==> config.mk <==
export PLATFORM = ihp-sg13g2
export DESIGN_NAME = count_change_logger
export DESIGN_NICKNAME = d
export VERILOG_FILES = /design/src/rtl/count_change_logger.sv
export SDC_FILE = /design/constraint.sdc
export NUM_CORES = 1
export LEC_CHECK = 0
export BUFFER_PORTS_ARGS = -buffer_cell sg13g2_buf_4
export CORE_MARGIN = 20
export CORE_UTILIZATION = 35
export DETAILED_ROUTE_END_ITERATION = 10
export GPL_TIMING_DRIVEN = 0
export MAX_ROUTING_LAYER = Metal4
export RECOVER_POWER = 25
export SLEW_MARGIN = 20
export SYNTH_ARGS = -nofsm -noshare
export SYNTH_HDL_FRONTEND = slang
export SYNTH_SLANG_ARGS = --single-unit
==> constraint.sdc <==
create_clock -name Clk -period 4.34 [get_ports Clk]
set_clock_uncertainty 0.15 [all_clocks]
set_input_delay 0.868 -clock Clk [delete_from_list [all_inputs] [get_ports Clk]]
set_output_delay 0.868 -clock Clk [all_outputs]
set_load 0.1 [all_outputs]
==> src/rtl/count_change_logger.sv <==
// count_change_logger
// Watches two event-counter outputs and logs one record into a small
// first-word-fall-through FIFO on every cycle in which either count changes.
// A record is {chg[1:0], wrap[1:0], val0, val1}. Records are drained with a
// valid/ready handshake. Records that arrive while the FIFO is full (and not
// being popped on the same edge) are dropped: Overflow sticks high and
// DropCnt counts them, saturating at all-ones.
//
// Ports:
//   Clk, Reset        clock, synchronous active-high reset
//   Count0, Count1    monitored count values (CNT_W bits each)
//   ClrOvf            clears Overflow/DropCnt (a same-edge drop wins)
//   OutReady          consumer takes the head record this cycle
//   OutValid          head record is valid (FIFO non-empty)
//   OutChg, OutWrap   head record change / wrap flags, bit i = channel i
//   OutVal0, OutVal1  head record count values
//   Level             number of stored records, 0..DEPTH
//   Overflow          sticky drop flag
//   DropCnt           saturating drop counter
module count_change_logger #(
   parameter int CNT_W  = 4,
   parameter int DEPTH  = 4,
   parameter int DROP_W = 8
) (
   input  logic                       Clk,
   input  logic                       Reset,
   input  logic [CNT_W-1:0]           Count0,
   input  logic [CNT_W-1:0]           Count1,
   input  logic                       ClrOvf,
   input  logic                       OutReady,
   output logic                       OutValid,
   output logic [1:0]                 OutChg,
   output logic [1:0]                 OutWrap,
   output logic [CNT_W-1:0]           OutVal0,
   output logic [CNT_W-1:0]           OutVal1,
   output logic [$clog2(DEPTH):0]     Level,
   output logic                       Overflow,
   output logic [DROP_W-1:0]          DropCnt
);

   localparam int AW    = $clog2(DEPTH);
   localparam int LW    = AW + 1;
   localparam int REC_W = 4 + 2 * CNT_W;

   logic [REC_W-1:0]  mem_q [DEPTH];
   logic [REC_W-1:0]  mem_d [DEPTH];
   logic [AW-1:0]     rd_ptr_q, rd_ptr_d;
   logic [AW-1:0]     wr_ptr_q, wr_ptr_d;
   logic [LW-1:0]     level_q, level_d;
   logic              armed_q, armed_d;
   logic [CNT_W-1:0]  prev0_q, prev0_d;
   logic [CNT_W-1:0]  prev1_q, prev1_d;
   logic              ovf_q, ovf_d;
   logic [DROP_W-1:0] drop_q, drop_d;

   logic              chg0, chg1, wrap0, wrap1;
   logic              push, pop, full, do_write, do_drop;
   logic [REC_W-1:0]  rec;

   always_comb begin
      // Nothing is compared until the arming edge has captured a baseline.
      chg0  = armed_q && (Count0 != prev0_q);
      chg1  = armed_q && (Count1 != prev1_q);
      wrap0 = chg0 && (Count0 < prev0_q);
      wrap1 = chg1 && (Count1 < prev1_q);
      rec   = {chg1, chg0, wrap1, wrap0, Count0, Count1};

      push     = chg0 | chg1;
      pop      = (level_q != '0) && OutReady;
      full     = (level_q == LW'(DEPTH));
      // Pop is evaluated first, so a full FIFO being popped still accepts.
      do_write = push && (!full || pop);
      do_drop  = push && full && !pop;

      mem_d    = mem_q;
      rd_ptr_d = rd_ptr_q;
      wr_ptr_d = wr_ptr_q;
      level_d  = level_q;
      if (do_write) begin
         mem_d[wr_ptr_q] = rec;
         wr_ptr_d        = wr_ptr_q + AW'(1);
      end
      if (pop) rd_ptr_d = rd_ptr_q + AW'(1);
      unique case ({do_write, pop})
         2'b10:   level_d = level_q + LW'(1);
         2'b01:   level_d = level_q - LW'(1);
         default: level_d = level_q;
      endcase

      armed_d = 1'b1;
      prev0_d = Count0;
      prev1_d = Count1;

      // A drop on the same edge as ClrOvf wins: the flag and a count of one
      // survive the clear.
      ovf_d  = ovf_q;
      drop_d = drop_q;
      if (do_drop) begin
         ovf_d = 1'b1;
         if (ClrOvf)            drop_d = DROP_W'(1);
         else if (drop_q != '1) drop_d = drop_q + DROP_W'(1);
      end else if (ClrOvf) begin
         ovf_d  = 1'b0;
         drop_d = '0;
      end
   end

   always_ff @(posedge Clk) begin
      if (Reset) begin
         rd_ptr_q <= '0;
         wr_ptr_q <= '0;
         level_q  <= '0;
         armed_q  <= 1'b0;
         prev0_q  <= '0;
         prev1_q  <= '0;
         ovf_q    <= 1'b0;
         drop_q   <= '0;
      end else begin
         rd_ptr_q <= rd_ptr_d;
         wr_ptr_q <= wr_ptr_d;
         level_q  <= level_d;
         armed_q  <= armed_d;
         prev0_q  <= prev0_d;
         prev1_q  <= prev1_d;
         ovf_q    <= ovf_d;
         drop_q   <= drop_d;
      end
   end

   // Storage needs no reset: contents are only visible while OutValid=1.
   always_ff @(posedge Clk) begin
      mem_q <= mem_d;
   end

   assign OutValid = (level_q != '0);
   assign {OutChg, OutWrap, OutVal0, OutVal1} = mem_q[rd_ptr_q];
   assign Level    = level_q;
   assign Overflow = ovf_q;
   assign DropCnt  = drop_q;

endmodule

==> ihp-sg13g2_excerpts/config.mk <==
# Excerpt of ihp-sg13g2/config.mk
# The design's config.mk overrides what is set with ?=.
export DONT_USE_CELLS += \
sg13g2_lgcp_1 \
sg13g2_sighold \
sg13g2_slgcp_1 \
sg13g2_dfrbp_2
export IO_PLACER_V ?= Metal2
export IO_PLACER_H ?= Metal3
export CORE_MARGIN ?= 17.5
export PLACE_DENSITY ?= 0.65
export MIN_ROUTING_LAYER    ?= Metal2
export MAX_ROUTING_LAYER    ?= Metal5
==> ihp-sg13g2_excerpts/tech.lef <==
# Excerpt of ihp-sg13g2/lef/sg13g2_tech.lef
LAYER Metal2
  TYPE ROUTING ;
  DIRECTION VERTICAL ;
  PITCH 0.48 ;
  WIDTH 0.20 ;
END Metal2
LAYER Metal3
  TYPE ROUTING ;
  DIRECTION HORIZONTAL ;
  PITCH 0.42 ;
  WIDTH 0.20 ;
END Metal3
LAYER Metal4
  TYPE ROUTING ;
  DIRECTION VERTICAL ;
  PITCH 0.48 ;
  WIDTH 0.20 ;
END Metal4
LAYER Metal5
  TYPE ROUTING ;
  DIRECTION HORIZONTAL ;
  PITCH 0.42 ;
  WIDTH 0.20 ;
END Metal5
# Excerpt of ihp-sg13g2/lef/sg13g2_stdcell.lef
SITE CoreSite
  CLASS CORE ;
  SIZE 0.48 BY 3.78 ;
END CoreSite
==> ihp-sg13g2_excerpts/setRC.tcl <==
# Excerpt of ihp-sg13g2/setRC.tcl
# Resistance in kohm and capacitance in pF, per um of wire. Final timing uses extracted values instead.
set_layer_rc -layer Metal2 -resistance 2.53519E-03 -capacitance 1.69121E-04
set_layer_rc -layer Metal3 -resistance 1.54329E-03 -capacitance 1.82832E-04
set_layer_rc -layer Metal4 -resistance 6.31424E-04 -capacitance 1.66454E-04
set_layer_rc -layer Metal5 -resistance 6.84051E-04 -capacitance 8.57431E-05
set_wire_rc -signal -resistance 2.07259E-03 -capacitance 1.73072E-04
set_wire_rc -clock -resistance 2.48603E-03 -capacitance 1.44812E-04
==> ihp-sg13g2_excerpts/cells.lib <==
/* Excerpt of the cell library that the flow read, with its values unchanged. Cells: for some kinds
   of gate, the type with the most total area after synthesis of the first run. Some cells of the
   worst setup path after layout of the first run are included. Some of that path's arcs have their
   delay table, in full. Of an arc's conditions, only those that set its delay on the path are kept.
   Further tables are examples, with their first few index points only. Other cells, attributes and
   tables are omitted. */
/* ihp-sg13g2/lib/sg13g2_stdcell_typ_1p20V_25C.lib */
library (sg13g2_stdcell_typ_1p20V_25C) {
  delay_model : table_lookup;
  capacitive_load_unit (1,pf);
  leakage_power_unit : "1pW";
  time_unit : "1ns";
  voltage_unit : "1V";
  nom_temperature : 25;
  nom_voltage : 1.2;
  operating_conditions (sg13g2_stdcell_typ_1p20V_25C) {
    process : 1;
    temperature : 25;
    voltage : 1.2;
  }
  lu_table_template (TIMING_DELAY_7x7ds1) {
    variable_1 : input_net_transition;
    variable_2 : total_output_net_capacitance;
  }
  power_lut_template (passive_POWER_7x1ds1) {
    variable_1 : input_transition_time;
  }
  cell (sg13g2_buf_2) {
    area : 9.072;
    pin (X) {
      direction : "output";
      function : "A";
      timing () {
        related_pin : "A";
        timing_sense : positive_unate;
        timing_type : combinational;
        cell_rise (TIMING_DELAY_7x7ds1) {
          index_1 ("0.0186, 0.0966, 0.174, 0.3294, 0.6408, 1.263, 2.5074");
          index_2 ("0.001, 0.0468, 0.078, 0.1296, 0.216, 0.36, 0.6");
          values ( \
            "0.0560683, 0.126202, 0.169967, 0.241918, 0.362315, 0.562233, 0.895548", \
            "0.0935084, 0.164723, 0.20844, 0.280341, 0.400506, 0.601202, 0.934418", \
            "0.117733, 0.190429, 0.234213, 0.306203, 0.42641, 0.626761, 0.960431", \
            "0.152792, 0.229717, 0.272788, 0.344359, 0.46425, 0.664215, 0.997503", \
            "0.200937, 0.287749, 0.330368, 0.401223, 0.520785, 0.719891, 1.05289", \
            "0.26609, 0.368462, 0.411913, 0.48229, 0.601108, 0.800279, 1.13212", \
            "0.354724, 0.48041, 0.528316, 0.600564, 0.719995, 0.917843, 1.24889" \
          );
        }
      }
    }
    pin (A) {
      direction : "input";
      capacitance : 0.00261926;
      rise_capacitance : 0.002663;
      fall_capacitance : 0.00257552;
    }
  }
  cell (sg13g2_dfrbpq_1) {
    area : 48.9888;
    cell_leakage_power : 510.516;
    pin (Q) {
      direction : "output";
      function : "IQ";
      timing () {
        related_pin : "CLK";
        timing_sense : non_unate;
        timing_type : rising_edge;
        cell_rise (TIMING_DELAY_7x7ds1) {
          index_1 ("0.0186, 0.0966, 0.174, 0.3294, 0.6408, 1.263, 2.5074");
          index_2 ("0.001, 0.0234, 0.039, 0.0648, 0.108, 0.18, 0.3");
          values ( \
            "0.156312, 0.221556, 0.264872, 0.336742, 0.456284, 0.655461, 0.98727", \
            "0.193883, 0.259702, 0.303134, 0.374646, 0.494267, 0.693571, 1.02603", \
            "0.219552, 0.28525, 0.328671, 0.400172, 0.519756, 0.718981, 1.05283", \
            "0.258003, 0.323679, 0.367198, 0.438686, 0.558207, 0.75734, 1.0894", \
            "0.313349, 0.378983, 0.422406, 0.494019, 0.613563, 0.812697, 1.14462", \
            "0.389671, 0.455303, 0.498808, 0.570266, 0.689911, 0.889149, 1.22102", \
            "0.492522, 0.55849, 0.601935, 0.673454, 0.793027, 0.992345, 1.32417" \
          );
        }
      }
    }
    pin (CLK) {
      direction : "input";
      capacitance : 0.00276968;
      rise_capacitance : 0.00296935;
      fall_capacitance : 0.00253673;
      internal_power () {
        rise_power (passive_POWER_7x1ds1) {
          index_1 ("0.0186, 0.0966, 0.174");
          values ( \
            "0.0110468, 0.0106605, 0.0106869" \
          );
        }
      }
    }
    pin (D) {
      direction : "input";
      capacitance : 0.00141962;
      rise_capacitance : 0.00140953;
      fall_capacitance : 0.00142972;
    }
    pin (RESET_B) {
      direction : "input";
      capacitance : 0.00508666;
      rise_capacitance : 0.00509659;
      fall_capacitance : 0.00507838;
    }
    ff (IQ,IQN) {
      clear : "RESET_B'";
      clocked_on : "CLK";
      next_state : "D";
    }
  }
  cell (sg13g2_mux2_1) {
    area : 18.144;
    cell_leakage_power : 246.339;
    pin (X) {
      direction : "output";
      function : "(!S*A0)+(S*A1)";
    }
    pin (A0) {
      direction : "input";
      capacitance : 0.00278055;
      rise_capacitance : 0.00282301;
      fall_capacitance : 0.00273808;
    }
    pin (A1) {
      direction : "input";
      capacitance : 0.00288461;
      rise_capacitance : 0.0029269;
      fall_capacitance : 0.00284232;
    }
    pin (S) {
      direction : "input";
      capacitance : 0.00505031;
      rise_capacitance : 0.00509659;
      fall_capacitance : 0.00500403;
    }
  }
  cell (sg13g2_mux4_1) {
    area : 38.1024;
    pin (X) {
      direction : "output";
      function : "(A0*(!S0*!S1))+(A1*(S0*!S1))+(A2*(!S0*S1))+(A3*(S0*S1))";
      timing () {
        related_pin : "S0";
        timing_sense : negative_unate;
        timing_type : combinational;
        when : "(A2 * !A3 * S1)";
        cell_fall (TIMING_DELAY_7x7ds1) {
          index_1 ("0.0186, 0.0966, 0.174, 0.3294, 0.6408, 1.263, 2.5074");
          index_2 ("0.001, 0.0234, 0.039, 0.0648, 0.108, 0.18, 0.3");
          values ( \
            "0.194835, 0.275779, 0.316005, 0.376246, 0.473544, 0.633285, 0.898353", \
            "0.234428, 0.315231, 0.355565, 0.416041, 0.513167, 0.672991, 0.938279", \
            "0.259685, 0.3404, 0.380296, 0.440952, 0.538142, 0.697789, 0.963171", \
            "0.296848, 0.377372, 0.417106, 0.477745, 0.574825, 0.734406, 0.999884", \
            "0.352369, 0.433161, 0.472763, 0.533236, 0.630368, 0.789764, 1.05485", \
            "0.432988, 0.514317, 0.554269, 0.61458, 0.711835, 0.871289, 1.13639", \
            "0.545097, 0.628162, 0.66899, 0.729649, 0.827378, 0.987331, 1.25271" \
          );
        }
      }
    }
    pin (A0) {
      direction : "input";
      capacitance : 0.0027824;
      rise_capacitance : 0.00282588;
      fall_capacitance : 0.00273892;
    }
    pin (A1) {
      direction : "input";
      capacitance : 0.00275974;
      rise_capacitance : 0.00280055;
      fall_capacitance : 0.00271894;
    }
    pin (A2) {
      direction : "input";
      capacitance : 0.00278105;
      rise_capacitance : 0.0028228;
      fall_capacitance : 0.0027393;
    }
    pin (A3) {
      direction : "input";
      capacitance : 0.00284281;
      rise_capacitance : 0.00288339;
      fall_capacitance : 0.00280222;
    }
    pin (S0) {
      direction : "input";
      capacitance : 0.00824878;
      rise_capacitance : 0.00983066;
      fall_capacitance : 0.0066669;
    }
    pin (S1) {
      direction : "input";
      capacitance : 0.00501805;
      rise_capacitance : 0.0050733;
      fall_capacitance : 0.0049628;
    }
  }
  cell (sg13g2_nor2_1) {
    area : 7.2576;
    cell_leakage_power : 82.9235;
    pin (Y) {
      direction : "output";
      function : "!(A+B)";
    }
    pin (A) {
      direction : "input";
      capacitance : 0.00304068;
      rise_capacitance : 0.00301218;
      fall_capacitance : 0.00306918;
    }
    pin (B) {
      direction : "input";
      capacitance : 0.00291906;
      rise_capacitance : 0.00299277;
      fall_capacitance : 0.00284534;
    }
  }
  cell (sg13g2_xor2_1) {
    area : 14.5152;
    cell_leakage_power : 184.817;
    pin (X) {
      direction : "output";
      function : "(A^B)";
    }
    pin (A) {
      direction : "input";
      capacitance : 0.00574527;
      rise_capacitance : 0.00581365;
      fall_capacitance : 0.00567688;
    }
    pin (B) {
      direction : "input";
      capacitance : 0.00513561;
      rise_capacitance : 0.00521677;
      fall_capacitance : 0.00505445;
    }
  }
}
# ---- The excerpt's cells in the synthesized netlist of the first run
# cell_type n area_um2
set synth_cells_by_type {}
lappend synth_cells_by_type {dfrbpq_1 73 3576.2}
lappend synth_cells_by_type {mux2_1 40 725.8}
lappend synth_cells_by_type {mux4_1 12 457.2}
lappend synth_cells_by_type {xor2_1 10 145.2}
lappend synth_cells_by_type {nor2_1 19 137.9}
lappend synth_cells_by_type {buf_2 3 27.2}
lappend synth_cells_by_type {{other types (26)} 124 1246.4}
lappend synth_cells_by_type {total 281 6315.8}

# ---- Slew, load and delay along the final worst setup path of the first run
# With extracted wires. A load is pins plus wire; the timer also models wire resistance, so a delay can differ from the table's value at that load.
dict set report layout_path_start {
  path_kind {reg2out}
  launch_clock_arrival_ns 0.3291
}
# cell_type pins edges input_wire_delay_ns input_transition_ns output_load_pF cell_delay_ns out_arrival_ns
set layout_path_arcs {}
lappend layout_path_arcs {dfrbpq_1 {CLK -> Q} {rise -> rise} 0.0000 0.0337 0.0025 0.1678 0.4970}
lappend layout_path_arcs {buf_1 {A -> X} {rise -> rise} 0.0000 0.0224 0.0505 0.1924 0.6894}
lappend layout_path_arcs {buf_2 {A -> X} {rise -> rise} 0.0005 0.2102 0.0397 0.1874 0.8773}
lappend layout_path_arcs {buf_1 {A -> X} {rise -> rise} 0.0003 0.0932 0.1044 0.3720 1.2495}
lappend layout_path_arcs {mux4_1 {S0 -> X} {rise -> fall} 0.0035 0.4270 0.0085 0.3412 1.5942}
lappend layout_path_arcs {buf_4 {A -> X} {fall -> fall} 0.0002 0.0612 0.1021 0.1515 1.7459}
dict set report layout_capture {
  arrival_ns 1.7474
  required_time_ns 3.3220
  setup_slack_ns 1.5746
}

==> results_dict.tcl, run 1 <==
set metrics [dict create \
    place.gp.congestion 0.605 \
    grt_util_metal3 0.0803 \
    hp-class "register to register" \
    start_util 0.367 \
    coreArea_um2 17200 \
    worst_pin_slew_ns 0.427 \
    crit_fanout 8 \
    fin_area_um2 7750 \
    final_nets 430 \
    postSynthAreaPerCell_um2 22.5 \
    crit_chain "buf_1 -> buf_2 -> buf_1 -> mux4_1 -> buf_4" \
    powerDensity_nw_per_um2 251 \
    first_pass_iters 4 \
    synthCells 281 \
    synth_top_area_share 0.566 \
    synth_area_leader_cell "dfrbpq_1" \
    placed_area_um2 7430 \
    vias_per_cell 5.41 \
    drv_cap 0 \
    wl_per_cell_um 24.5 \
    cts_root_buf "buf_4" \
    holdCritStartpoint "mem_q[15]" \
    die_h_um 174 \
    drive_gt1_frac 0.123 \
    fanout_violations 1 \
    status "finished with violations" \
    p_leak_nw 639 \
    synth_cell_types 32 \
    clk_latency_ns 0.33 \
    ys_ff_latch 73 \
    clk_pin_slew_worst_paths_ns 0.03 \
    tap_cells 0 \
    endpoint_kind "output pin" \
    setup-tns-final_ns 0 \
    critPathArrivalTime_ns 1.75 \
    post-route-period-util 0.637 \
    hold_ws_ns 0.132 \
    critPathSlowestCell "buf_1" \
    std_cell_rows 34 \
    worst_ep_required_time_ns 3.32 \
    ios 37 \
    cts_made_buffers 17 \
    fillers 997 \
    crit_start "rd_ptr_q[0]" \
    critPathLaunchType "register" \
    via_count 2288 \
    grt_pass1_vias 2495 \
    hold_viol 0 \
    rsz0062_at_grt "no" \
    dp_hpwl_um 7800 \
    area_delta_synth_final_pct 22.7 \
    die_area_um2 30400 \
    yosys-top-cells-area "dfrbpq_1 (57%), mux2_1 (11%), mux4_1 (7.2%)" \
    reg2reg_from "prev0_q[3]" \
    antenna_found_initial 0 \
    fmax_ghz 0.362 \
    maxSlewViolCount 0 \
    final_cells 423 \
    grt_pass1_wl_um 16700 \
    htreeDepth 4 \
    busiest_layer "Metal2" \
    finalPower_mw 1.95 \
    drcViolationCount 0 \
    cts_hold_buf 0 \
    io_buffers 35 \
    path_delay_family "buffers and inverters" \
    post-place-cells 399 \
    cp_slowest_stage_delay_ns 0.37 \
    diodes 0 \
    setup-violations-final 0 \
    cts_sinks 73 \
    worstPathBufferInverterCount 4 \
    detailedRoute.firstIterationViolations 58 \
    cts_tree "done" \
    violations "max-fanout violations" \
    use_metal4 0.000296 \
    syn_area_um2 6320 \
    overflow 0 \
    postCtsSetupBuffers 0 \
    metal2_usage 0.122 \
    maxSlewHeadroom 0.830 \
    cts_buffer_depth 2 \
    drt-total-wl_um 10400 \
    crit_type "register to output pin" \
    path_common_cell "buf_1" \
    die_x_um 174 \
    yosysWarnings 1 \
    multiInputGateArea_um2 2430 \
    track_usage 0.0686 \
    ant_nets 0 \
    grt_max_degree 17 \
    synth_seq_area_share 0.566 \
    cts_resized 0 \
    area.sequential_um2 3580 \
    period_needed_ns 2.77 \
    ir_drop_mv 2.49 \
]
==> synth_stat cells (all sizes together) <==
library cell and instances:
a21o 7, a21oi 12, a221oi 1, a22oi 3, and2 2, and3 2
and4 2, buf 15, dfrbpq 73, inv 13, mux2 40, mux4 12
nand2 16, nand2b 5, nand3 7, nand3b 2, nor2 19, nor2b 11
nor3 6, nor4 4, o21ai 12, or2 3, tiehi 1, xnor2 3
xor2 10
==> per-layer routing <==
layer	vias up	routed length, um
Metal1	1263	-
Metal2	987	5520
Metal3	38	4680
Metal4	0	156
Metal5	-	0
==> area by class of cell <==
type / instances / share of cell area
Clock buffer: 17 / 0.0506
Inverter: 13 / 0.00913
Timing Repair Buffer: 46 / 0.0646
Tie cell: 73 / 0.0684
Sequential cell: 73 / 0.462
Multi-Input combinational cell: 179 / 0.314
Clock inverter: 7 / 0.00492
Buffer: 15 / 0.0267
==> logic make-up (layout without fill, tap and decap cells) <==
kind of cell / count (synthesis) / in the layout / synth area share
xor+xnor: 13 / 13 / 0.0299
simple gates: 79 / 79 / 0.114
mux: 52 / 52 / 0.187
flops: 73 / 73 / 0.566
buf+inv: 28 / 98 / 0.0451
compound gates: 35 / 35 / 0.0560
other cells: 1 / 73 / 0.00115
==> layout by cell type, fill, tap and decap left out, drive strengths merged, types with 2 or more instances in the layout <==
cell type	Yosys	final
buf	15	78
dfrbpq	73	73
nor2b	11	11
and2	2	2
nand3	7	7
nor2	19	19
a22oi	3	3
nand2b	5	5
nor4	4	4
and4	2	2
xnor2	3	3
tiehi	1	73
o21ai	12	12
xor2	10	10
mux2	40	40
nor3	6	6
nand3b	2	2
nand2	16	16
a21o	7	7
and3	2	2
a21oi	12	12
or2	3	3
mux4	12	12
inv	13	20
==> flip-flops by register name, summed over array words and instances (netlist names) <==
signal and cells:
DropCnt 8, Level 3, Overflow 1, armed_q 1, mem_q 48, prev0_q 4, prev1_q 4, rd_ptr_q 2
wr_ptr_q 2
==> report_power, final <==
group          switching [mW]  internal [mW]  total (mW)
Clock                   0.185          0.282       0.468
Sequential             0.0464           1.09        1.14
Combinational           0.195          0.149       0.343
Total                   0.426           1.52        1.95
==> worst register-to-register path: stages, from the launching register on <==
cell and delay [ns]:
dfrbpq_1 0.19, xor2_1 0.12, nor4_1 0.36, a221oi_1 0.15, buf_1 0.17, nand2_1 0.22
buf_2 0.16, buf_1 0.22, mux2_1 0.21
==> metrics by stage <==
step,utilization,worst slack [ns]
after floorplan,-,2.25
after global placement,0.427,2.02
after detailed placement,0.431,1.68
after CTS,0.456,1.50
after global routing,0.450,1.41
final,0.450,1.57
==> path summary, 6_finish.rpt <==
kind	slack [ns]	cells past startpoint	end
worst max-delay path	1.57	5	OutVal0[3]
worst min-delay path	0.13	2	mem_q[15]
worst max register to register	2.28	8	mem_q[47]
worst min register to register	0.13	2	mem_q[15]
Note: power is estimated with default switching activity, not from simulation.
==> inputs of run 2 (changes only) <==
==> constraint.sdc (replaced) <==
create_clock -name Clk -period 2.3 [get_ports Clk]
set_clock_uncertainty 0.15 [all_clocks]
set_input_delay 0.46 -clock Clk [delete_from_list [all_inputs] [get_ports Clk]]
set_output_delay 0.46 -clock Clk [all_outputs]
set_load 0.1 [all_outputs]
==> run 2 against run 1 <==
- the run still ends with max-fanout violations unresolved
- critical path depth unchanged
- wire length up 0.21%
- via count down 0.83%
- global-route usage unchanged
- clock-buffer cell count unchanged
- sequential power up 88%
- critical endpoint unchanged
==> results_dict.tcl, run 2 (same netlist as run 1, synthesis figures left out) <==
set metrics [dict create \
    topRoutingLayerUsed "Metal4" \
    drive_gt1_frac 0.125 \
    crit_type "register to output pin" \
    switching_power_uw 804 \
    final_nets 430 \
    hold_ws_ns 0.132 \
    fmax_ghz 0.475 \
    largest_register "mem_q" \
    vias_per_cell 5.36 \
    switching_share 0.219 \
    critPathLaunchType "register" \
    largest_reg_flops 48 \
    drv_cap 0 \
    maxSlewHeadroom 0.830 \
    diodes 0 \
    clk_pin_slew_worst_paths_ns 0.03 \
    grt_pass1_vias 2495 \
    die_x_um 174 \
    clk_latency_ns 0.33 \
    grt_max_degree 17 \
    final_cell_mix "dfrbpq_1 (73), tiehi (73), mux2_1 (40)" \
    htreeDepth 4 \
    metal3_length_um 4710 \
    cts_made_buffers 17 \
    antenna_found_initial 0 \
    cts_sinks 73 \
    p_leak_nw 639 \
    post-route-period-util 0.915 \
    drt-metal2-wl_um 5610 \
    combPwrFrac 0.177 \
    drt-total-wl_um 10400 \
    status "finished with violations" \
    rsz0062_at_grt "no" \
    maxSlewViolCount 0 \
    ir_drop_mv 4.49 \
    grt_pass1_wl_um 16700 \
    place.gp.congestion 0.605 \
    worst_pin_slew_ns 0.427 \
    start_util 0.367 \
    via_count 2269 \
    metal4_length_um 60 \
    cts_root_buf "buf_4" \
    track_usage 0.0686 \
    coreArea_um2 17200 \
    drcViolationCount 0 \
    io_buffers 35 \
    hold_viol 0 \
    detailedRoute.firstIterationViolations 83 \
    ios 37 \
    die_h_um 174 \
    cts_buffer_depth 2 \
    first_pass_iters 4 \
    powerDensity_nw_per_um2 474 \
    critPathArrivalTime_ns 1.50 \
    ant_nets 0 \
    fanout_violations 1 \
    endpoint_kind "output pin" \
    std_cell_rows 34 \
    tap_cells 0 \
    pwr-share-clk 0.240 \
    period_needed_ns 2.11 \
    crit_fanout 8 \
    wl_per_cell_um 24.5 \
    cts_tree "done" \
    setup-violations-final 0 \
    overflow 0 \
    dp_hpwl_um 7800 \
    setup-tns-final_ns 0 \
    die_area_um2 30400 \
    worst_ep_required_time_ns 1.69 \
    fin_area_um2 7750 \
    violations "max-fanout violations" \
    power_frac_seq 0.583 \
    internal_power_mw 2.87 \
    area_delta_synth_final_pct 22.8 \
    hp-class "register to register" \
    cts_hold_buf 0 \
    placed_area_um2 7430 \
]
run 2: changes by cell type in the layout (fill, tap and decap cells not counted):
cell | before | now
buf_1 | 29 | 28
buf_4 | 27 | 28
run 2: power by group through the flow:
| stage | Clock [mW] | Sequential, mW | Combinational [mW] |
|---|---|---|---|
| finish | 0.882 | 2.14 | 0.650 |
| global route | 0.960 | 2.16 | 0.695 |
| CTS | 0.905 | 2.15 | 0.662 |
| detailed placement | 0 | 2.16 | 0.658 |
| global placement | 0 | 2.15 | 0.644 |
| floorplan | 0 | 2.14 | 0.510 |
run 2: worst paths after layout:
kind / start / endpoint / slack (ns) / depth (start not counted)
worst max-delay path: rd_ptr_q[0] / OutVal0[3] / 0.19 / 5
worst min-delay path: mem_q[15] / mem_q[15] / 0.13 / 2
worst max register to register: prev0_q[3] / mem_q[47] / 0.25 / 8
worst min register to register: mem_q[15] / mem_q[15] / 0.13 / 2
run 2: per-layer routing:
metal | vias up | global-route usage
Metal4 | 0 | 0.000296
Metal1 | 1262 | -
Metal2 | 988 | 0.122
Metal5 | - | -
Metal3 | 19 | 0.0803
run 2: repair_timing:
item,4_1_cts,5_1_grt
endpoints found under the setup margin,7,3
setup buffers,0,0
pin swaps,0,0
gates resized for setup,1,1
run 2: layout make-up:
type | instances | area, um^2
multi-input cells | 179 | 2430
plain buffers | 15 | 207
flip-flops and latches | 73 | 3580
tie cells | 73 | 530
clock buffers | 17 | 392
repair buffers | 46 | 508
clock inverters | 7 | 38.1
inverters | 13 | 70.8
fillers | 996 | 9460
run 2: worst max-delay path, stage by stage, from the launching register on:
cell	delay, ns
dfrbpq_1	0.17
buf_1	0.19
buf_2	0.19
buf_4	0.19
mux4_1	0.27
buf_4	0.15
run 2: per-stage QoR:
stage,utilization,setup slack [ns],power (mW),instances
after floorplan,-,0.601,2.65,353
after global placement,0.427,0.386,2.80,388
after detailed placement,0.431,0.0508,2.82,399
after CTS,0.457,0.0516,3.71,423
after global routing,0.451,0.0531,3.82,423
final,0.451,0.195,3.67,423
==> inputs of run 3 (changes only) <==
--- a/config.mk
+++ b/config.mk
@@ -5,13 +5,15 @@
 export SDC_FILE = /design/constraint.sdc
 export NUM_CORES = 1
 export LEC_CHECK = 0
-export BUFFER_PORTS_ARGS = -buffer_cell sg13g2_buf_4
+export BUFFER_PORTS_ARGS = -buffer_cell sg13g2_buf_2
+export CAP_MARGIN = 25
 export CORE_MARGIN = 20
 export CORE_UTILIZATION = 35
 export DETAILED_ROUTE_END_ITERATION = 10
 export GPL_TIMING_DRIVEN = 0
 export MAX_ROUTING_LAYER = Metal4
 export RECOVER_POWER = 25
+export SETUP_SLACK_MARGIN = 0.4
 export SLEW_MARGIN = 20
 export SYNTH_ARGS = -nofsm -noshare
 export SYNTH_HDL_FRONTEND = slang
==> run 3 against run 2 <==
- the run still ends with max-fanout violations unresolved
- die area unchanged
- clock power decreased by 0.7%
- critical path depth increased by 5
- power increased by 0.11%
- first-iteration DRC count decreased by 24%
- wire length increased by 0.52%
- fmax increased by 9.3%
- flip-flop and latch count unchanged
- register-to-register slack improved by 0.16 ns
- clock-buffer cell count unchanged
- core utilization about the same
- hold slack improved by 0.0061 ns
- highest routed layer unchanged
==> results_dict.tcl, run 3 (same netlist as run 1, synthesis figures left out) <==
set metrics [dict create \
    status "finished with violations" \
    violations "max-fanout violations" \
    fin_area_um2 7760 \
    drt-total-wl_um 10400 \
    std_cell_rows 34 \
    maxSlewHeadroom 0.830 \
    final_cell_mix "dfrbpq_1 (73), tiehi (73), mux2_1 (40)" \
    hold_viol 0 \
    cts_sinks 73 \
    detailedRoute.firstIterationViolations 63 \
    cts_buffer_depth 2 \
    dp_hpwl_um 7980 \
    first_pass_iters 4 \
    multiInputGateArea_um2 2440 \
    powerDensity_nw_per_um2 474 \
    fillers 1009 \
    maxSlewViolCount 0 \
    area_delta_synth_final_pct 22.8 \
    via_count 2244 \
    clk_pin_slew_worst_paths_ns 0.03 \
    fanout_violations 1 \
    cts_made_buffers 17 \
    period_needed_ns 1.93 \
    reg2regPathDepth 9 \
    start_util 0.367 \
    worst_pin_slew_ns 0.426 \
    coreArea_um2 17200 \
    grt_max_degree 17 \
    vias_per_cell 5.30 \
    ir_drop_mv 3.57 \
    io_buffers 35 \
    crit_type "primary input to register" \
    die_x_um 174 \
    critPathLaunchType "primary input" \
    wl_per_cell_um 24.7 \
    die_area_um2 30400 \
    fmax_ghz 0.519 \
    whs_path_depth 2 \
    placed_area_um2 7240 \
    grt_pass1_wl_um 16700 \
    hold_path_end "mem_q[39]" \
    clk_latency_ns 0.33 \
    drv_cap 0 \
    setup-tns-final_ns 0 \
    holdCritStartpoint "mem_q[39]" \
    ios 37 \
    tap_cells 0 \
    post-route-period-util 0.837 \
    cts_tree "done" \
    track_usage 0.0687 \
    largest_register "mem_q" \
    reg2reg_from "prev0_q[2]" \
    diodes 0 \
    htreeDepth 4 \
    area.sequential_um2 3580 \
    post-place-cells 399 \
    setup-violations-final 0 \
    drcViolationCount 0 \
    hp-class "register to register" \
    place.gp.congestion 0.604 \
    antenna_found_initial 0 \
    endpoint_kind "register" \
    p_leak_nw 637 \
    grt_pass1_vias 2480 \
    drive_gt1_frac 0.147 \
    overflow 0 \
    worst_ep_required_time_ns 2.37 \
    post-route-util 0.451 \
    largest_reg_flops 48 \
    ant_nets 0 \
    critPathArrivalTime_ns 1.99 \
    postCtsSetupBuffers 0 \
    cts_root_buf "buf_4" \
    crit_fanout 8 \
    hold_ws_ns 0.138 \
    die_h_um 174 \
    final_nets 430 \
    r2r_setup_slack_ns 0.41 \
    final_cells 423 \
    rsz0062_at_grt "no" \
    r2r_end "mem_q[9]" \
]
## run 3: cell count changes in the layout (fill, tap and decap cells not counted)
cell     previous run  this run
buf_8              18        23
buf_1              28        20
nand2_1            15        14
buf_4              28        12
buf_2               3        22
nand2_2             1         2
## run 3: cell type report
type	instances	area share
clock inverter	7	0.00491
multi-input combinational	179	0.314
inverter	13	0.00912
tie	73	0.0683
timing repair buffer	46	0.0603
sequential	73	0.461
clock buffer	17	0.0505
buffer	15	0.0318
## run 3: power breakdown
group	total [mW]	internal, mW	switching [mW]
clock network	0.876	0.533	0.343
registers	2.14	2.05	0.0889
logic	0.658	0.286	0.372
## run 3: how the worst max path moves through the flow
stage,startpoint,end,slack [ns]
global route,Count0[1],mem_q[29],0.23
detailed placement,Count0[1],mem_q[29],0.005
global placement,Count0[1],mem_q[47],0.34
floorplan,Level[2],Level[0],0.60
CTS,rd_ptr_q[0],OutVal1[2],0.42
finish,Count0[1],mem_q[9],0.37
## run 3: worst max-delay path: stages
cell and delay (ns):
buf_2 0.10, xor2_1 0.11, nor4_1 0.35, a221oi_1 0.16
buf_4 0.13, nand3_1 0.05, buf_4 0.13, buf_8 0.09
buf_1 0.20, mux2_1 0.21
## run 3: layer usage
layer,wire [um],share of wire,vias to the layer above,GRT usage
Metal1,-,-,1260,-
Metal2,5770,0.55,973,0.125
Metal3,4620,0.44,11,0.0785
Metal4,39,0.0037,0,0
Metal5,0,0,-,-
## run 3: timing repair
item	CTS	global route
gates resized for setup	18	4
pin swaps	0	1
setup endpoints to repair	17	9
hold buffers	0	0
## run 3: metrics by stage
step / setup slack (ns) / total power, mW
after floorplan: 0.601 / 2.65
after global routing: 0.231 / 3.81
after global placement: 0.343 / 2.76
after detailed placement: 0.00465 / 2.79
after CTS: 0.416 / 3.69
final: 0.374 / 3.68
